## src/rtl/axi4_mgr_pkg.sv

```systemverilog
// Shared types and constants for the AXI4 burst manager.
// Contents: FSM state encoding, AXI burst/response codes, and the AxSIZE
// encoder used to derive the transfer size from the data-bus width.
package axi4_mgr_pkg;

  typedef enum logic [2:0] {
    IDLE,
    AW,
    W,
    B,
    AR,
    R
  } state_t;

  localparam logic [1:0] BURST_INCR  = 2'b01;

  localparam logic [1:0] RESP_OKAY   = 2'b00;
  localparam logic [1:0] RESP_EXOKAY = 2'b01;
  localparam logic [1:0] RESP_SLVERR = 2'b10;
  localparam logic [1:0] RESP_DECERR = 2'b11;

  // AxSIZE = log2(bytes per beat); unsupported widths encode as 0.
  function automatic logic [2:0] size_enc(input int unsigned data_width);
    logic [2:0] enc;
    enc = 3'd0;
    for (int unsigned i = 0; i < 8; i++) begin
      if ((32'd8 << i) == data_width) enc = 3'(i);
    end
    return enc;
  endfunction

endpackage

```

## src/rtl/axi4_mgr_beat_reg.sv

```systemverilog
// One-entry valid/ready holding register with zero-when-empty payload.
// Ports:
//   clk, rst              clock, asynchronous active-high reset
//   in_valid/in_ready_c   upstream handshake (ready is combinational)
//   in_data               upstream payload
//   out_valid/out_ready   downstream handshake
//   out_data              downstream payload, all zeros while empty
module axi4_mgr_beat_reg #(
  parameter int unsigned WIDTH = 32
) (
  input  logic             clk,
  input  logic             rst,
  input  logic             in_valid,
  output logic             in_ready_c,
  input  logic [WIDTH-1:0] in_data,
  output logic             out_valid,
  input  logic             out_ready,
  output logic [WIDTH-1:0] out_data
);

  logic             full;
  logic [WIDTH-1:0] data;

  // Accept when empty, or when the current entry leaves this cycle.
  assign in_ready_c = !full || out_ready;

  always_ff @(posedge clk or posedge rst) begin
    if (rst) begin
      full <= 1'b0;
      data <= '0;
    end else if (in_valid && in_ready_c) begin
      full <= 1'b1;
      data <= in_data;
    end else if (out_ready) begin
      // Drained with nothing behind it: clear so the payload reads zero.
      full <= 1'b0;
      data <= '0;
    end
  end

  assign out_valid = full;
  assign out_data  = data;

endmodule

```

## src/rtl/axi4_burst_manager.sv

```systemverilog
// AXI4-full manager: single outstanding INCR burst driven from a command
// port plus write/read beat streams.
// Ports:
//   M_AXI_ACLK, M_AXI_ARESET        clock, asynchronous active-high reset
//   cmd_*                           command handshake (write flag, addr, len)
//   wr_valid/wr_ready/wr_data       write beat stream into the W channel
//   rd_valid/rd_ready/rd_data/rd_last  read beat stream out of the R channel
//   done/done_resp                  end-of-transaction pulse, worst response
//   AW*/W*/B*/AR*/R*                AXI4 manager-side channels
module axi4_burst_manager
  import axi4_mgr_pkg::*;
#(
  parameter int unsigned ADDR_WIDTH = 4,
  parameter int unsigned DATA_WIDTH = 32,
  parameter logic [2:0]  AXI_PROT   = 3'b000
) (
  input  logic                    M_AXI_ACLK,
  input  logic                    M_AXI_ARESET,
  input  logic                    cmd_valid,
  output logic                    cmd_ready,
  input  logic                    cmd_write,
  input  logic [ADDR_WIDTH-1:0]   cmd_addr,
  input  logic [7:0]              cmd_len,
  input  logic                    wr_valid,
  output logic                    wr_ready,
  input  logic [DATA_WIDTH-1:0]   wr_data,
  output logic                    rd_valid,
  input  logic                    rd_ready,
  output logic [DATA_WIDTH-1:0]   rd_data,
  output logic                    rd_last,
  output logic                    done,
  output logic [1:0]              done_resp,
  output logic [ADDR_WIDTH-1:0]   AWADDR,
  output logic [7:0]              AWLEN,
  output logic [2:0]              AWSIZE,
  output logic [1:0]              AWBURST,
  output logic [2:0]              AWPROT,
  output logic                    AWVALID,
  input  logic                    AWREADY,
  output logic [DATA_WIDTH-1:0]   WDATA,
  output logic [DATA_WIDTH/8-1:0] WSTRB,
  output logic                    WLAST,
  output logic                    WVALID,
  input  logic                    WREADY,
  input  logic [1:0]              BRESP,
  input  logic                    BVALID,
  output logic                    BREADY,
  output logic [ADDR_WIDTH-1:0]   ARADDR,
  output logic [7:0]              ARLEN,
  output logic [2:0]              ARSIZE,
  output logic [1:0]              ARBURST,
  output logic [2:0]              ARPROT,
  output logic                    ARVALID,
  input  logic                    ARREADY,
  input  logic [DATA_WIDTH-1:0]   RDATA,
  input  logic [1:0]              RRESP,
  input  logic                    RLAST,
  input  logic                    RVALID,
  output logic                    RREADY
);

  localparam logic [2:0] SIZE = size_enc(DATA_WIDTH);

  state_t                  state, state_nxt;
  logic [ADDR_WIDTH-1:0]   addr_q;
  logic [7:0]              len_q;
  logic [7:0]              beat_q;     // W handshakes completed
  logic [7:0]              load_q;     // beats accepted from wr stream
  logic                    load_done;  // all len+1 beats accepted
  logic                    rlast_seen;
  logic                    live;       // first cycle out of reset has passed
  logic [1:0]              resp_q;
  logic                    done_q;

  logic                    w_in_valid, w_in_ready_c, w_full;
  logic [DATA_WIDTH-1:0]   w_data;
  logic                    r_in_valid, r_in_ready_c;
  logic [DATA_WIDTH:0]     r_out;

  logic                    cmd_hs, w_hs, r_hs, rd_hs;

  assign cmd_hs = cmd_valid && cmd_ready;
  assign w_hs   = WVALID && WREADY;
  assign r_hs   = RVALID && RREADY;
  assign rd_hs  = rd_valid && rd_ready;

  // Write beat buffer: only fills in W, and stops after len+1 beats.
  assign w_in_valid = wr_valid && (state == W) && !load_done;
  assign wr_ready   = (state == W) && !load_done && w_in_ready_c;

  axi4_mgr_beat_reg #(.WIDTH(DATA_WIDTH)) u_wbuf (
    .clk        (M_AXI_ACLK),
    .rst        (M_AXI_ARESET),
    .in_valid   (w_in_valid),
    .in_ready_c (w_in_ready_c),
    .in_data    (wr_data),
    .out_valid  (w_full),
    .out_ready  (WREADY),
    .out_data   (w_data)
  );

  assign WVALID = w_full;
  assign WDATA  = w_data;
  assign WSTRB  = w_full ? '1 : '0;
  assign WLAST  = w_full && (beat_q == len_q);

  // Read beat buffer: closes once the RLAST beat is captured.
  assign r_in_valid = RVALID && (state == R) && !rlast_seen;
  assign RREADY     = (state == R) && !rlast_seen && r_in_ready_c;

  axi4_mgr_beat_reg #(.WIDTH(DATA_WIDTH + 1)) u_rbuf (
    .clk        (M_AXI_ACLK),
    .rst        (M_AXI_ARESET),
    .in_valid   (r_in_valid),
    .in_ready_c (r_in_ready_c),
    .in_data    ({RLAST, RDATA}),
    .out_valid  (rd_valid),
    .out_ready  (rd_ready),
    .out_data   (r_out)
  );

  assign rd_data   = r_out[DATA_WIDTH-1:0];
  assign rd_last   = r_out[DATA_WIDTH];
  assign done      = done_q;
  assign done_resp = resp_q;

  // State register.
  always_ff @(posedge M_AXI_ACLK or posedge M_AXI_ARESET) begin
    if (M_AXI_ARESET) state <= IDLE;
    else              state <= state_nxt;
  end

  // Next-state logic.
  always_comb begin
    state_nxt = state;
    unique case (state)
      IDLE: if (cmd_hs)          state_nxt = cmd_write ? AW : AR;
      AW:   if (AWREADY)         state_nxt = W;
      W:    if (w_hs && WLAST)   state_nxt = B;
      B:    if (BVALID)          state_nxt = IDLE;
      AR:   if (ARREADY)         state_nxt = R;
      R:    if (rd_hs && rd_last) state_nxt = IDLE;
      default:                   state_nxt = IDLE;
    endcase
  end

  // Channel control outputs; address payload is zero unless VALID.
  always_comb begin
    cmd_ready = 1'b0;
    BREADY    = 1'b0;
    AWVALID   = 1'b0;
    AWADDR    = '0;
    AWLEN     = '0;
    AWSIZE    = '0;
    AWBURST   = '0;
    AWPROT    = '0;
    ARVALID   = 1'b0;
    ARADDR    = '0;
    ARLEN     = '0;
    ARSIZE    = '0;
    ARBURST   = '0;
    ARPROT    = '0;
    unique case (state)
      IDLE: cmd_ready = live;
      AW: begin
        AWVALID = 1'b1;
        AWADDR  = addr_q;
        AWLEN   = len_q;
        AWSIZE  = SIZE;
        AWBURST = BURST_INCR;
        AWPROT  = AXI_PROT;
      end
      B: BREADY = 1'b1;
      AR: begin
        ARVALID = 1'b1;
        ARADDR  = addr_q;
        ARLEN   = len_q;
        ARSIZE  = SIZE;
        ARBURST = BURST_INCR;
        ARPROT  = AXI_PROT;
      end
      default: ;
    endcase
  end

  // Transaction context, beat counters, response tracking, done pulse.
  always_ff @(posedge M_AXI_ACLK or posedge M_AXI_ARESET) begin
    if (M_AXI_ARESET) begin
      addr_q     <= '0;
      len_q      <= '0;
      beat_q     <= '0;
      load_q     <= '0;
      load_done  <= 1'b0;
      rlast_seen <= 1'b0;
      live       <= 1'b0;
      resp_q     <= RESP_OKAY;
      done_q     <= 1'b0;
    end else begin
      live   <= 1'b1;
      done_q <= 1'b0;
      if (cmd_hs) begin
        addr_q     <= cmd_addr;
        len_q      <= cmd_len;
        beat_q     <= '0;
        load_q     <= '0;
        load_done  <= 1'b0;
        rlast_seen <= 1'b0;
        resp_q     <= RESP_OKAY;
      end
      if (wr_valid && wr_ready) begin
        load_q <= load_q + 8'd1;
        if (load_q == len_q) load_done <= 1'b1;
      end
      if (w_hs) beat_q <= beat_q + 8'd1;
      if ((state == B) && BVALID) begin
        resp_q <= BRESP;
        done_q <= 1'b1;
      end
      if (r_hs) begin
        if (RRESP > resp_q) resp_q <= RRESP;
        // Burst length follows RLAST, not len.
        if (RLAST) begin
          rlast_seen <= 1'b1;
          done_q     <= 1'b1;
        end
      end
    end
  end

endmodule

```

## config.mk

```make
export PLATFORM = ihp-sg13g2
export DESIGN_NAME = axi4_burst_manager
export DESIGN_NICKNAME = d
export VERILOG_FILES = /design/src/rtl/axi4_mgr_pkg.sv /design/src/rtl/axi4_mgr_beat_reg.sv /design/src/rtl/axi4_burst_manager.sv
export SDC_FILE = /design/constraint.sdc
export NUM_CORES = 1
export LEC_CHECK = 0
export BUFFER_PORTS_ARGS = -buffer_cell sg13g2_buf_2
export CAP_MARGIN = 10
export CORE_MARGIN = 20
export CORE_UTILIZATION = 26
export CTS_BUF_LIST = sg13g2_buf_4
export CTS_CLUSTER_DIAMETER = 200
export CTS_CLUSTER_SIZE = 6
export DETAILED_ROUTE_END_ITERATION = 7
export MAX_ROUTING_LAYER = Metal4
export PLACE_DENSITY_LB_ADDON = 0.05
export SLEW_MARGIN = 10
export SYNTH_ARGS = -nofsm -noshare
export SYNTH_HDL_FRONTEND = slang
export SYNTH_HIERARCHICAL = 1
export SYNTH_SLANG_ARGS = --single-unit
```

## constraint.sdc

```tcl
create_clock -name M_AXI_ACLK -period 2.71 [get_ports M_AXI_ACLK]
set_input_delay 0.271 -clock M_AXI_ACLK [delete_from_list [all_inputs] [get_ports M_AXI_ACLK]]
set_output_delay 0.271 -clock M_AXI_ACLK [all_outputs]
set_load 0.03 [all_outputs]
```

### Yosys cells after proc, flatten, opt, wreduce, memory -nomap -nowiden

Cells that the tools add are included.

* register bits after elaboration: 104
* bits of input ports: 92
* word-level logic and storage cells: 106

* add/sub/neg operators: 2
* order comparisons: 1
* equal/unequal tests: 13
* multiplexer cells: 45
* reduce and logical (&&, ||, !) cells: 31

Operator list (number)
* $mux 33: 2
* $mux 32: 2
* $mux 8: 5
* $mux 3: 7
* $logic_and 1x1->1: 19
* $mux 1: 19
* $pmux 3 s6: 1
* $add 8x1->8 const B: 2
* $eq 8x8->1: 2
* $mux 2: 6
* $mux 4: 3
* $ne 2x2->1 const B: 4
* $reduce_bool 2->1: 4
* $eq 3x2->1 const B: 2
* $eq 3x3->1 const B: 2
* $reduce_and 6->1: 1
* $logic_not 1->1: 4
* $ne 2x1->1 const B: 2
* $eq 3x1->1 const B: 1
* $logic_not 3->1: 1
* $gt 2x2->1: 1
* $logic_or 1x1->1: 2

### Longest topological paths before layout

Gate-level depths: netlist of run 1.

* depth in word-level cells: 7
* depth in mapped cells: 8
* mapped depth without buffers: 6

### Cells and area by module

The synthesis of run 1 kept the hierarchy.

Modules (own cells, without submodules)
* axi4_burst_manager: instances 1, cells an instance 261, area each 4085.9 µm², seq. area each 1812.6 µm²
* axi4_mgr_beat_reg (u_rbuf): instances 1, cells an instance 116, area each 2748.8 µm², seq. area each 1665.6 µm²
* axi4_mgr_beat_reg (u_wbuf): instances 1, cells an instance 113, area each 2683.5 µm², seq. area each 1616.6 µm²

### Worst setup path after synthesis of run 1

No wires, ideal clock.

* kind: reg2out
* start: register state[0]
* end: output port ARADDR[0]
* arrival: 945 ps
* data required time: 2439 ps
* path slack: 1494 ps
* stages on the path, launching flop included: 6
* buffers on the path: 2
* path through: dfrbpq_1 -> buf_8 -> nor2_1 -> and2_1 -> buf_1 -> and2_1

* cells in the longest elaborated chain, start to end: 2

RTL lines
* from (decl): line axi4_burst_manager.sv:64 `state_t state, state_nxt;`
* from (signal assigned): line axi4_burst_manager.sv:130 `else state <= state_nxt;`
* $eq 3x3->1: line axi4_burst_manager.sv:163 `unique case (state)`
* $mux 4: line axi4_burst_manager.sv:163
* to (decl): line axi4_burst_manager.sv:48 `output logic [ADDR_WIDTH-1:0] ARADDR,`

Every way passes these cells.

### Final worst setup path of run 1

* start: register state[1]
* end: output port ARLEN[1]

* cells in the longest elaborated chain, start to end: 2

RTL lines
* $eq 3x3->1: line axi4_burst_manager.sv:163
* $mux 8: line axi4_burst_manager.sv:163
* to (decl): line axi4_burst_manager.sv:49 `output logic [7:0] ARLEN,`

Every way passes these cells.

==> flow_metrics.tcl, run 1 <==
set metrics [dict create \
    drc 0 \
    routed_wl_um 23900 \
    crit_arrival_ns 1.45 \
    hold_slack_ns 0.151 \
    syn-cell-area_sq_um 9520 \
    max_cap_violations 0 \
    min_period_ns 1.72 \
    synth_top_cell_area_share_pct 53.5 \
    multiInputGateArea_sq_um 3650 \
    seqCellArea_sq_um 5090 \
    hp-class "input port to register" \
    nFillCells 2374 \
    drtIter0Drc 142 \
    drt-wirelength-per-cell_um 33.0 \
    port_buffers 200 \
    setup_violations 0 \
    crit_path_end_kind "output port" \
    cts.sinks 104 \
    synth_ff_type "dfrbpq_1" \
    layout_commonest_cell "buf_2" \
    cts_tree "built" \
    htreeDepth 4 \
    insertion_delay_ns 0.31 \
    grt_use_total_pct 8.22 \
    syn_inst 490 \
    final-hold-violation-count 0 \
    grt_pass1_wl_um 35400 \
    yosys-top-cells-area "dfrbpq_1 (54%), a21o_1 (9.3%), and3_1 (8.7%)" \
    violations "fanout limit" \
    final_cell_mix "buf_2 (200), dfrbpq_1 (104), a21o_1 (70)" \
    antenna_left 0 \
    ys_seq_area_share_pct 53.5 \
    ctsLongestPathBuffers 2 \
    cts.clk_slew.worst_paths_ns 0.06 \
    viasPerCell 5.70 \
    cts_buffers 17 \
    power_density_nw_per_um2 406 \
    drive_gt1_share_pct 31.0 \
    tightest_slew_ns 0.291 \
    syn2layout_area_growth_pct 19.6 \
    rows 49 \
    relSlewSlack_pct 88.4 \
    grt_overflow 0 \
    final_max_slew_viol_count 0 \
    power.total_mw 4.62 \
    p_leak_nw 1550 \
    root_buffer "buf_4" \
    grt_setup_unrepaired "false" \
    start_kind "register" \
    drv_fanout 1 \
    yosysTopAreaCell "dfrbpq_1" \
    final_nets 811 \
    dp_hpwl_um 19600 \
    diodes 0 \
    nWellTaps 0 \
    hold_buffers 0 \
    place.gp.congestion 0.733 \
    grt_pass1_vias 4675 \
    crit_type "register to output port" \
    ys_seq_elements 104 \
    ioPinCount 213 \
    die_width_um 231 \
    cp.required_ns 2.44 \
    yosysWarnings 5 \
    dr_total_vias 4132 \
    synth.avg_cell_area_sq_um 19.4 \
    antenna_found_initial 0 \
    fin_setup_tns_ns 0 \
    crit_fanout 8 \
    core-area_sq_um 35400 \
    finalCritPeriodShare_pct 63.6 \
    status "complete, but fails checks" \
    cts_resized 0 \
    grt_max_degree 17 \
    cts_setup_buffers 0 \
    dieArea_sq_um 53500 \
    ir_drop_uv 4020 \
    firstDrtPassIters 4 \
    start_util_pct 26.9 \
    fmax_mhz 580 \
    clock_skew_ns 0.00708 \
    synthDistinctLibCells 32 \
    die_h_um 231 \
]
==> cells in the mapped netlist, types with 3 or more instances <==
cell,n
buf_1,30
nor2_1,13
and2_1,38
nand3_1,16
nor2b_1,3
inv_1,12
a21o_1,70
xor2_1,3
a21oi_1,6
buf_8,17
dfrbpq_1,104
buf_4,4
xnor2_1,18
a22oi_1,3
nand4_1,8
nand2_1,20
and3_1,65
nand2b_1,6
mux2_1,15
o21ai_1,22
==> cell families (layout without fill, tap and decap cells) <==
group	Yosys count	count (layout)	synth area share (%)
simple gates	179	179	19.5
compound gates	104	104	12.8
flops	104	104	53.5
buf+inv	65	289	7.99
xor+xnor	21	21	3.20
mux	15	15	2.86
other cells	2	13	0.152
==> sequential cells by signal, summed over array words and instances, names as in the netlist <==
register,flops
done_resp,2
u_wbuf/out_valid,1
load_done,1
live,1
load_q,8
addr_q,4
state,3
done,1
u_rbuf/out_data,33
u_wbuf/out_data,32
beat_q,8
rlast_seen,1
u_rbuf/out_valid,1
len_q,8
==> worst paths after layout <==
kind                               from                  end  slack [ns]  depth (start not counted)
max reg2reg                    state[0]  u_wbuf/out_data[21]        1.12                          9
min                          cmd_len[2]             len_q[2]        0.15                          2
min in group asynchronous  M_AXI_ARESET             state[1]        0.28                          2
max in group asynchronous  M_AXI_ARESET  u_rbuf/out_data[25]        1.70                          5
max                            state[1]             ARLEN[1]        0.99                          6
min reg2reg                  rlast_seen           rlast_seen        0.30                          2
==> critical path: stages, from the launching register on <==
cell and delay, ns:
dfrbpq_1 0.20, buf_1 0.16, nor2_1 0.12, and2_1 0.23, buf_1 0.19, and2_1 0.12, buf_2 0.11
==> metal layers <==
metal	routed length, um	part of all wire, %	global-route usage [%]
Metal2	12200	51	13.8
Metal3	11700	49	10.3
Metal4	63	0.26	0
Metal5	0	0	-
==> stage by stage <==
stage          instances  util, %  instance area (sq um)  setup WS, ns
6_report             725     32.2                  11400         0.985
2_1_floorplan        501        -                   9600          1.49
3_3_place_gp         700     31.4                  11100          1.17
3_5_place_dp         700     31.4                  11100          1.11
5_1_grt              725     32.2                  11400         0.780
4_1_cts              725     32.2                  11400         0.924
==> report_power, final <==
part	total, mW	internal [mW]	switching [mW]
clock	0.593	0.239	0.353
sequential	2.68	2.49	0.186
combinational	1.36	0.545	0.810
==> cell type report <==
type                       instances  share of cell area [%]
sequential                       104                    44.7
clock buffer                      17                    2.17
clock inverter                     8                   0.382
inverter                          12                   0.574
multi-input combinational        319                    32.0
timing repair buffer             252                    19.3
tie                               13                   0.829
Power figures use the tool's default switching activity.
==> run 2, diff against run 1 <==
==> constraint.sdc (replaced) <==
create_clock -name M_AXI_ACLK -period 1.7 [get_ports M_AXI_ACLK]
set_input_delay 0.17 -clock M_AXI_ACLK [delete_from_list [all_inputs] [get_ports M_AXI_ACLK]]
set_output_delay 0.17 -clock M_AXI_ACLK [all_outputs]
set_load 0.03 [all_outputs]
==> run 2 against run 1 <==
Net effect:
- the run still ends with fanout limit unresolved
- core utilization up 0.39 points
- count of clock-buffer cells in the layout stayed put
- die area is the same
- first-iteration DRC count grew 22%
- final cell count grew 1.7%
- clock power is 58% higher
- routed wire length grew 0.75%
- sequential cell count is the same
- sequential power up 59%
- design area increased by 1.2%
- critical path type unchanged
- largest power group unchanged
- highest routed layer unchanged
==> flow_metrics.tcl, run 2 (synthesis results as in run 1) <==
set metrics [dict create \
    crit-reg2reg-launch "state[0]" \
    rows 49 \
    cp.required_ns 1.53 \
    hp-class "input port to register" \
    grt_pass1_wl_um 35500 \
    ioPinCount 213 \
    crit_type "register to output port" \
    ir_drop_uv 6330 \
    place_area_sq_um 11100 \
    antenna_found_initial 0 \
    critPathBufInv 2 \
    final-hold-violation-count 0 \
    setup_violations 0 \
    antenna_left 0 \
    crit_slowest_cell "dfrbpq_1" \
    crit_arrival_ns 1.36 \
    place.gp.congestion 0.744 \
    grt_pass1_vias 4732 \
    clock_skew_ns 0.00585 \
    r2r_cells 8 \
    crit_path_end_kind "output port" \
    dp_hpwl_um 19800 \
    drtIter0Drc 173 \
    worstHoldEndpoint "len_q[0]" \
    final_area_sq_um 11500 \
    start_util_pct 26.9 \
    cts.clk_slew.worst_paths_ns 0.05 \
    insertion_delay_ns 0.31 \
    crit_fanout 8 \
    syn2layout_area_growth_pct 21.1 \
    status "complete, but fails checks" \
    grt_overflow 0 \
    firstDrtPassIters 6 \
    drv_fanout 1 \
    max_cap_violations 0 \
    start_kind "register" \
    dieArea_sq_um 53500 \
    slowest_delay_ns 0.25 \
    final_cell_mix "buf_2 (202), dfrbpq_1 (104), a21o_1 (70)" \
    drive_gt1_share_pct 31.1 \
    routed_wl_um 24100 \
    layout_commonest_cell "buf_2" \
    metal3_length_um 11600 \
    final_nets 823 \
    hold_start "cmd_len[0]" \
    viasPerCell 5.62 \
    core-area_sq_um 35400 \
    path_cells "nor2b_1, and2_2, buf_1, and2_1, buf_2" \
    cts.sinks 104 \
    grt_setup_unrepaired "false" \
    reg2reg_slack_ns 0.36 \
    die_h_um 231 \
    dr_total_vias 4139 \
    port_buffers 200 \
    drt-wirelength-per-cell_um 32.7 \
    drc 0 \
    fin_setup_tns_ns 0 \
    nWellTaps 0 \
    tightest_slew_ns 0.234 \
    ctsLongestPathBuffers 2 \
    relSlewSlack_pct 90.7 \
    finalCritPeriodShare_pct 90.2 \
    cts_buffers 17 \
    die_width_um 231 \
    final_max_slew_viol_count 0 \
    largest_reg_flops 33 \
    cp_top_family "simple AND/OR/NAND/NOR gates" \
    cts_setup_buffers 0 \
    grt_use_total_pct 8.29 \
    grt_max_degree 17 \
    violations "fanout limit" \
    wl_metal2_um 12400 \
    min_period_ns 1.53 \
    htreeDepth 4 \
    hold_depth 2 \
    metal4WireLength_um 102 \
    p_leak_nw 1550 \
    cts_tree "built" \
    root_buffer "buf_4" \
    power_density_nw_per_um2 641 \
    fmax_mhz 652 \
    r2r_end "u_wbuf/out_data[10]" \
    diodes 0 \
]
## run 2: worst max-delay path by stage
stage	from	depth (start not counted)	slack, ns	end
finish	state[0]	5	0.17	AWADDR[2]
global route	state[0]	5	0.002	AWSIZE[1]
CTS	state[0]	5	0.05	AWADDR[2]
detailed placement	state[0]	8	0.35	u_wbuf/out_data[10]
global placement	state[0]	8	0.39	u_wbuf/out_data[9]
floorplan	u_wbuf/out_valid	8	0.51	load_q[4]
## run 2: where the power goes
| group | internal, mW | switching (mW) | total [mW] |
|---|---|---|---|
| combinational | 0.890 | 1.29 | 2.18 |
| clock | 0.381 | 0.554 | 0.936 |
| sequential | 3.97 | 0.302 | 4.27 |
## run 2: cell type report
class                      instances  area (sq um)
clock buffer                      17           247
sequential                       104          5090
fill                            2341         23900
tie                               13          94.3
timing repair buffer             264          2330
multi-input combinational        319          3650
clock inverter                     8          43.5
inverter                          12          65.3
## run 2: layer usage
| metal | vias up | part of all wire [%] | GRT usage [%] |
|---|---|---|---|
| Metal1 | 2219 | - | - |
| Metal2 | 1894 | 52 | 14.1 |
| Metal3 | 26 | 48 | 10.2 |
| Metal4 | 0 | 0.42 | 0 |
| Metal5 | - | 0 | - |
## run 2: what timing repair did
action / CTS / global route
gates resized for setup: 0 / 2
hold buffers: 0 / 5
endpoints found under the setup margin: 0 / 15
endpoints found under the hold margin: 0 / 5
## run 2: worst reg2reg max path: stages, from the launching register on
cell	delay [ns]
dfrbpq_1	0.23
nor2_2	0.09
nand2_1	0.09
nor2_1	0.10
and2_1	0.13
buf_1	0.17
buf_1	0.20
and3_1	0.15
a21o_1	0.07
## run 2: metrics by stage
step	cells	setup slack (ns)	utilization (%)	hold WS (ns)	power, mW
after floorplan	501	0.512	-	0.276	5.83
after global placement	707	0.389	31.5	0.294	6.52
after detailed placement	707	0.346	31.5	0.295	6.53
after CTS	732	0.0539	32.3	0.0166	7.48
after global routing	737	0.00187	32.6	0.00445	7.80
final	737	0.166	32.6	0.0517	7.38
